File: src/rtl/pid_pkg.sv
// Shared types and helpers for the incremental PID sequencer: FSM states,
// default gain format and the 53-bit to 32-bit output clamp.
package pid_pkg;

    typedef enum logic [2:0] {
        S_IDLE,
        S_DIFF,
        S_MP,
        S_MI,
        S_MD,
        S_UPD
    } state_t;

    localparam int GW_DEF   = 16;
    localparam int FRAC_DEF = 8;
    localparam int MUL_A_W  = 34;
    localparam int PID_ACC_W = 52;

    function automatic logic signed [31:0] sat32(input logic signed [52:0] s,
                                                 input logic signed [31:0] lo,
                                                 input logic signed [31:0] hi);
        logic signed [52:0] lo_x;
        logic signed [52:0] hi_x;
        lo_x = {{21{lo[31]}}, lo};
        hi_x = {{21{hi[31]}}, hi};
        if (s > hi_x)
            return hi;
        else if (s < lo_x)
            return lo;
        else
            return s[31:0];
    endfunction

endpackage

File: src/rtl/pid_seq_ctrl_if.sv
// Sample/gain/control-output bundle between the sample source and the PID
// sequencer; master drives samples and gains, slave returns u and status.
interface pid_seq_ctrl_if
    import pid_pkg::*;
#(
    parameter int GW = GW_DEF
);
    logic                 sample_valid;
    logic signed [31:0]   target;
    logic signed [31:0]   y;
    logic                 cfg_we;
    logic signed [GW-1:0] kp;
    logic signed [GW-1:0] ki;
    logic signed [GW-1:0] kd;
    logic                 ovr_clr;
    logic                 busy;
    logic signed [31:0]   u;
    logic                 u_valid;
    logic                 overrun;

    modport master (
        output sample_valid, target, y, cfg_we, kp, ki, kd, ovr_clr,
        input  busy, u, u_valid, overrun
    );

    modport slave (
        input  sample_valid, target, y, cfg_we, kp, ki, kd, ovr_clr,
        output busy, u, u_valid, overrun
    );
endinterface

File: src/rtl/pid_mac.sv
// Registered signed multiply-accumulate; clr has priority over en.
module pid_mac
    import pid_pkg::*;
#(
    parameter int AW    = MUL_A_W,
    parameter int BW    = GW_DEF,
    parameter int ACC_W = PID_ACC_W
)(
    input  logic                    clk,
    input  logic                    rst_n,
    input  logic                    clr_i,
    input  logic                    en_i,
    input  logic signed [AW-1:0]    a_i,
    input  logic signed [BW-1:0]    b_i,
    output logic signed [ACC_W-1:0] acc_o
);
    logic signed [AW+BW-1:0]  prod;
    logic signed [ACC_W-1:0]  acc_q, acc_d;

    assign prod = a_i * b_i;

    always_comb begin
        acc_d = acc_q;
        if (clr_i)
            acc_d = '0;
        else if (en_i)
            acc_d = acc_q + ACC_W'(prod);
    end

    always_ff @(posedge clk or negedge rst_n) begin
        if (!rst_n)
            acc_q <= '0;
        else
            acc_q <= acc_d;
    end

    assign acc_o = acc_q;
endmodule

File: src/rtl/pid_seq_ctrl.sv
// Incremental PID sequencer: one shared multiplier walks the P, I and D terms,
// then u(k) = clamp(u(k-1) + du) is published with a one-cycle u_valid pulse.
module pid_seq_ctrl
    import pid_pkg::*;
#(
    parameter int                 GW    = GW_DEF,
    parameter int                 FRAC  = FRAC_DEF,
    parameter logic signed [31:0] U_MAX = 32'sh3FFFFFFF,
    parameter logic signed [31:0] U_MIN = -32'sh40000000
)(
    input logic          clk,
    input logic          rst_n,
    pid_seq_ctrl_if.slave bus
);
    state_t state_q, state_d;

    logic signed [31:0]   e0_q, e1_q, e2_q, u_q;
    logic signed [32:0]   dp_q;
    logic signed [33:0]   dd_q;
    logic signed [GW-1:0] kp_sh_q, ki_sh_q, kd_sh_q;
    logic signed [GW-1:0] kp_w_q, ki_w_q, kd_w_q;
    logic                 u_valid_q, overrun_q, overrun_d;
    logic                 accept;

    logic signed [MUL_A_W-1:0]   mac_a;
    logic signed [GW-1:0]        mac_b;
    logic                        mac_en, mac_clr;
    logic signed [PID_ACC_W-1:0] acc, acc_sh;
    logic signed [52:0]          upd_sum;

    assign accept = (state_q == S_IDLE) && bus.sample_valid;

    always_comb begin
        state_d = state_q;
        case (state_q)
            S_IDLE:  if (bus.sample_valid) state_d = S_DIFF;
            S_DIFF:  state_d = S_MP;
            S_MP:    state_d = S_MI;
            S_MI:    state_d = S_MD;
            S_MD:    state_d = S_UPD;
            S_UPD:   state_d = S_IDLE;
            default: state_d = S_IDLE;
        endcase
    end

    // Steer the single multiplier: MP -> kp*dp, MI -> ki*e0, MD -> kd*dd.
    always_comb begin
        mac_a = '0;
        mac_b = '0;
        case (state_q)
            S_MP: begin mac_a = {dp_q[32], dp_q};          mac_b = kp_w_q; end
            S_MI: begin mac_a = {{2{e0_q[31]}}, e0_q};     mac_b = ki_w_q; end
            S_MD: begin mac_a = dd_q;                      mac_b = kd_w_q; end
            default: ;
        endcase
    end

    assign mac_en  = state_q inside {S_MP, S_MI, S_MD};
    assign mac_clr = (state_q == S_DIFF);

    pid_mac #(.AW(MUL_A_W), .BW(GW), .ACC_W(PID_ACC_W)) u_mac (
        .clk   (clk),
        .rst_n (rst_n),
        .clr_i (mac_clr),
        .en_i  (mac_en),
        .a_i   (mac_a),
        .b_i   (mac_b),
        .acc_o (acc)
    );

    assign acc_sh  = acc >>> FRAC;
    assign upd_sum = {{21{u_q[31]}}, u_q} + {acc_sh[PID_ACC_W-1], acc_sh};

    // A dropped sample sets overrun even if ovr_clr is asserted that cycle.
    always_comb begin
        overrun_d = overrun_q;
        if (bus.sample_valid && (state_q != S_IDLE))
            overrun_d = 1'b1;
        else if (bus.ovr_clr)
            overrun_d = 1'b0;
    end

    always_ff @(posedge clk or negedge rst_n) begin
        if (!rst_n) begin
            state_q   <= S_IDLE;
            u_valid_q <= 1'b0;
            overrun_q <= 1'b0;
            u_q       <= '0;
            e0_q      <= '0;
            e1_q      <= '0;
            e2_q      <= '0;
            dp_q      <= '0;
            dd_q      <= '0;
            kp_sh_q   <= '0;
            ki_sh_q   <= '0;
            kd_sh_q   <= '0;
            kp_w_q    <= '0;
            ki_w_q    <= '0;
            kd_w_q    <= '0;
        end else begin
            state_q   <= state_d;
            u_valid_q <= (state_q == S_UPD);
            overrun_q <= overrun_d;
            if (bus.cfg_we) begin
                kp_sh_q <= bus.kp;
                ki_sh_q <= bus.ki;
                kd_sh_q <= bus.kd;
            end
            if (accept) begin
                e0_q   <= bus.target - bus.y;
                kp_w_q <= kp_sh_q;
                ki_w_q <= ki_sh_q;
                kd_w_q <= kd_sh_q;
            end
            if (state_q == S_DIFF) begin
                dp_q <= {e0_q[31], e0_q} - {e1_q[31], e1_q};
                dd_q <= {{2{e0_q[31]}}, e0_q} - {e1_q[31], e1_q, 1'b0}
                        + {{2{e2_q[31]}}, e2_q};
            end
            if (state_q == S_UPD) begin
                u_q  <= sat32(upd_sum, U_MIN, U_MAX);
                e2_q <= e1_q;
                e1_q <= e0_q;
            end
        end
    end

    assign bus.busy    = (state_q != S_IDLE);
    assign bus.u       = u_q;
    assign bus.u_valid = u_valid_q;
    assign bus.overrun = overrun_q;
endmodule
File: src/flat_wrapper.sv
// flat-port wrapper written by rule: the top's interface ports become plain ports
module pid_seq_ctrl_flat import pid_pkg::*;
#(
    parameter int                 GW    = GW_DEF,
    parameter int                 FRAC  = FRAC_DEF,
    parameter logic signed [31:0] U_MAX = 32'sh3FFFFFFF,
    parameter logic signed [31:0] U_MIN = -32'sh40000000
)
  (clk, rst_n, bus_sample_valid, bus_target, bus_y, bus_cfg_we, bus_kp, bus_ki, bus_kd, bus_ovr_clr, bus_busy, bus_u, bus_u_valid, bus_overrun);
  pid_seq_ctrl_if #(.GW(GW)) bus_i ();
  input logic clk;
  input logic rst_n;
  input wire logic [$bits(bus_i.sample_valid)-1:0] bus_sample_valid;
  input wire logic [$bits(bus_i.target)-1:0] bus_target;
  input wire logic [$bits(bus_i.y)-1:0] bus_y;
  input wire logic [$bits(bus_i.cfg_we)-1:0] bus_cfg_we;
  input wire logic [$bits(bus_i.kp)-1:0] bus_kp;
  input wire logic [$bits(bus_i.ki)-1:0] bus_ki;
  input wire logic [$bits(bus_i.kd)-1:0] bus_kd;
  input wire logic [$bits(bus_i.ovr_clr)-1:0] bus_ovr_clr;
  output wire logic [$bits(bus_i.busy)-1:0] bus_busy;
  output wire logic [$bits(bus_i.u)-1:0] bus_u;
  output wire logic [$bits(bus_i.u_valid)-1:0] bus_u_valid;
  output wire logic [$bits(bus_i.overrun)-1:0] bus_overrun;
  assign bus_i.sample_valid = bus_sample_valid;
  assign bus_i.target = bus_target;
  assign bus_i.y = bus_y;
  assign bus_i.cfg_we = bus_cfg_we;
  assign bus_i.kp = bus_kp;
  assign bus_i.ki = bus_ki;
  assign bus_i.kd = bus_kd;
  assign bus_i.ovr_clr = bus_ovr_clr;
  assign bus_busy = bus_i.busy;
  assign bus_u = bus_i.u;
  assign bus_u_valid = bus_i.u_valid;
  assign bus_overrun = bus_i.overrun;
  pid_seq_ctrl #(.GW(GW), .FRAC(FRAC), .U_MAX(U_MAX), .U_MIN(U_MIN)) u_core (.clk(clk), .rst_n(rst_n), .bus(bus_i));
endmodule
File: config.mk
export PLATFORM = ihp-sg13g2
export DESIGN_NAME = pid_seq_ctrl_flat
export DESIGN_NICKNAME = d
export VERILOG_FILES = /design/src/rtl/pid_pkg.sv /design/src/rtl/pid_seq_ctrl_if.sv /design/src/rtl/pid_mac.sv /design/src/rtl/pid_seq_ctrl.sv /design/src/flat_wrapper.sv
export SDC_FILE = /design/constraint.sdc
export NUM_CORES = 2
export LEC_CHECK = 0
export ABC_AREA = 1
export BUFFER_PORTS_ARGS = -buffer_cell sg13g2_buf_2
export CAP_MARGIN = 30
export CORE_MARGIN = 22
export CORE_UTILIZATION = 50
export CTS_BUF_LIST = sg13g2_buf_16
export DETAILED_ROUTE_END_ITERATION = 10
export GPL_TIMING_DRIVEN = 1
export PLACE_DENSITY = 0.66
export REMOVE_ABC_BUFFERS = 1
export SETUP_SLACK_MARGIN = 0.05
export SKIP_LAST_GASP = 1
export SYNTH_ARGS = -nofsm -noshare
export SYNTH_HDL_FRONTEND = slang
export SYNTH_SLANG_ARGS = --single-unit
File: constraint.sdc
create_clock -name clk -period 8.89 [get_ports clk]
set_clock_uncertainty 0.15 [all_clocks]
set_input_delay 1.778 -clock clk [delete_from_list [all_inputs] [get_ports clk]]
set_output_delay 1.778 -clock clk [all_outputs]
set_load 0.01 [all_outputs]
==> flow_metrics.tcl <==
set metrics [dict create \
    grt_antenna_before_repair 0 \
    relSlewSlack_pct 55.89 \
    syn_area_um2 79030 \
    cts.sinks 347 \
    cp_max_fo 8 \
    row_count 104 \
    htree_levels 3 \
    clock_latency_ps 300 \
    drv_fanout 1 \
    start_kind "register" \
    tightest_slew_ps 1106 \
    max_stage_delay_ps 290 \
    grt_pass1_vias 38820 \
    path_depth 61 \
    place_area_um2 78340 \
    gp_congestion 0.5114 \
    holdPathStages 2 \
    drtPass1Iterations 5 \
    criticalPathCategory "register to register" \
    track_usage_pct 9.469 \
    yosysUniqueCellTypes 38 \
    dieHeight_um 441.6 \
    grt.overflow.total 0 \
    yosysTopAreaCellShare_pct 21.51 \
    syn_inst 6634 \
    synth_warnings 1 \
    violations "fanout limit" \
    coreArea_um2 156200 \
    hold_violations 0 \
    wl_um 145300 \
    drt_iter0_markers 1498 \
    maxSlewViolCount 0 \
    dieWidth_um 441.6 \
    cp.required_ps 8920 \
    dieArea_um2 195000 \
    postSynthAreaPerCell_um2 11.91 \
    reg2regPathDepth 61 \
    drive_above_1_share_pct 6.564 \
    grt_max_degree 9 \
    yosysTopAreaCell "dfrbpq_1" \
    synth_top_cells_by_area "dfrbpq_1 (22%), xnor2_1 (14%), xor2_1 (12%)" \
    ctsResizeCount 0 \
    max_cap_viol_count 0 \
    crit_family "simple AND/OR/NAND/NOR gates" \
    postCtsSetupRepairBufs 0 \
    post-route-period-util_pct 69.40 \
    period_minus_slack_ps 6170 \
    grt_pass1_wl_um 230100 \
    seq_area_frac_synth_pct 21.51 \
    cts_hold_buf 0 \
    n_tap_cell 0 \
    r2r-start "u_core.state_q[1]$_DFFE_PN0P_" \
    worst_setup_path_end_kind "register" \
    drc 0 \
    wl_metal4_um 3272 \
    clk_pin_slew_ps 30 \
    start_util_pct 50.58 \
    hold_ws_ps 140.4 \
    vias 38620 \
    hold_path_class "register to register" \
    setup_viol 0 \
    viasPerCell 5.696 \
    port_buffers 151 \
    rsz0062_at_grt "no" \
    clockRootBuffer "buf_16" \
    status "complete, but fails checks" \
    metal2_length_um 69900 \
    cpMaxStageDelayCell "nand3_1" \
    synth_top_flop_cell "dfrbpq_1" \
    worst_hold_startpoint "u_core.kd_sh_q[4]$_DFFE_PN0P_" \
    syn_to_final_growth_pct 2.427 \
    ys_seq_elements 347 \
    ios 152 \
    arrival_ps 6200 \
    cts.path.max_buffers 3 \
    fmax_mhz 162.1 \
    wl_per_cell_um 21.43 \
    dp_hpwl_um 124700 \
    crit_path_start "u_core.state_q[1]$_DFFE_PN0P_" \
    cp_common_cell "nand2_2" \
    nNetsFinal 6892 \
    ant_nets 0 \
    dr_wl_metal3_um 72130 \
    cts_buffers 53 \
    tns_ps 0 \
    cp_num_buf_inv 5 \
    cts_tree "done" \
    stdcell_area_um2 80950 \
]
-- area by class of cell --
class | instances | area, um^2
antenna | 1 | 5.443
clock buffer | 57 | 2586
clock inverter | 2 | 18.14
fill | 9447 | 75290
inverter | 554 | 3197
multi-input combinational | 5370 | 54610
sequential | 347 | 17000
timing repair buffer | 449 | 3533
-- registers in the layout, summed over array words and instances, names as in the netlist, 31 cells and up --
name                flops
u_core.dd_q            34
u_core.u_mac.acc_o     52
u_core.dp_q            33
u_core.e1_q            32
u_core.e2_q            32
u_core.e0_q            32
u_core.bus.u           31
-- per-stage QoR --
step           setup slack, ps  instances  util [%]
3_5_place_dp              2692       6720     50.14
2_1_floorplan             2538       6271         -
3_3_place_gp              2646       6720     50.14
6_report                  2720       6780     51.81
5_1_grt                   2059       6779     51.81
4_1_cts                   2733       6779     51.81
-- logic make-up after synthesis --
| kind of cell | synth area share (%) |
|---|---|
| xor+xnor | 25.88 |
| simple gates | 29.03 |
| compound gates | 14.13 |
| flops | 21.51 |
| mux | 0.06887 |
| buf+inv | 9.390 |
-- final timing paths --
kind	end	slack (ps)
setup / recovery	u_core.u_mac.acc_o[51]$_DFFE_PN0P_	2720
hold / removal	u_core.kd_sh_q[4]$_DFFE_PN0P_	140
setup reg to reg	u_core.u_mac.acc_o[51]$_DFFE_PN0P_	2720
hold reg to reg	u_core.kd_sh_q[4]$_DFFE_PN0P_	140
max in group asynchronous	u_core.e1_q[12]$_DFFE_PN0P_	5350
min in group asynchronous	u_core.kd_sh_q[3]$_DFFE_PN0P_	1590
-- metal layers --
metal / GRT usage [%] / part of all wire, %
Metal5: 0 / 0
Metal4: 0.1135 / 2.3
Metal3: 17.61 / 50
Metal2: 20.33 / 48
-- layout by cell type, fill, tap and decap left out, types with 3 or more instances in the layout --
master,count
nand2b_2,10
or2_1,13
a22oi_1,58
nor4_1,4
nor2_2,29
buf_1,298
nor3_1,56
a21o_1,180
and2_1,166
or2_2,13
o21ai_1,263
nor2_1,961
dfrbpq_1,347
xnor2_1,764
mux2_1,3
nand4_1,6
and3_1,10
nor2b_1,280
a21oi_1,595
nand3b_1,5
a221oi_1,26
nand2_1,819
xor2_1,645
nand2_2,128
inv_8,7
inv_4,12
a21oi_2,6
buf_2,151
nand3_1,141
buf_16,57
nor3_2,3
inv_1,518
nand2b_1,175
nor2b_2,10
inv_2,19
-- worst min-delay path: cells and delay by family (launching register included) --
kind | cells | cell delay [ps]
flops | 1 | 160
compound gates | 1 | 50
buf+inv | 1 | 40
-- synth_stat cells, types with 13 or more instances --
cell      count
nor2_1      961
nand2_1     819
xnor2_1     764
xor2_1      645
a21oi_1     595
inv_1       518
dfrbpq_1    347
nor2b_1     280
o21ai_1     263
buf_1       231
a21o_1      180
nand2b_1    175
and2_1      166
nand3_1     141
nand2_2     128
a22oi_1      58
nor3_1       56
buf_2        47
buf_8        40
nor2_2       29
buf_4        28
a221oi_1     26
inv_2        18
buf_16       17
or2_1        13
or2_2        13
Power is left out: the tool's default activity adds up to more than one toggle a clock period on the data nets, which glitch-free logic cannot reach.
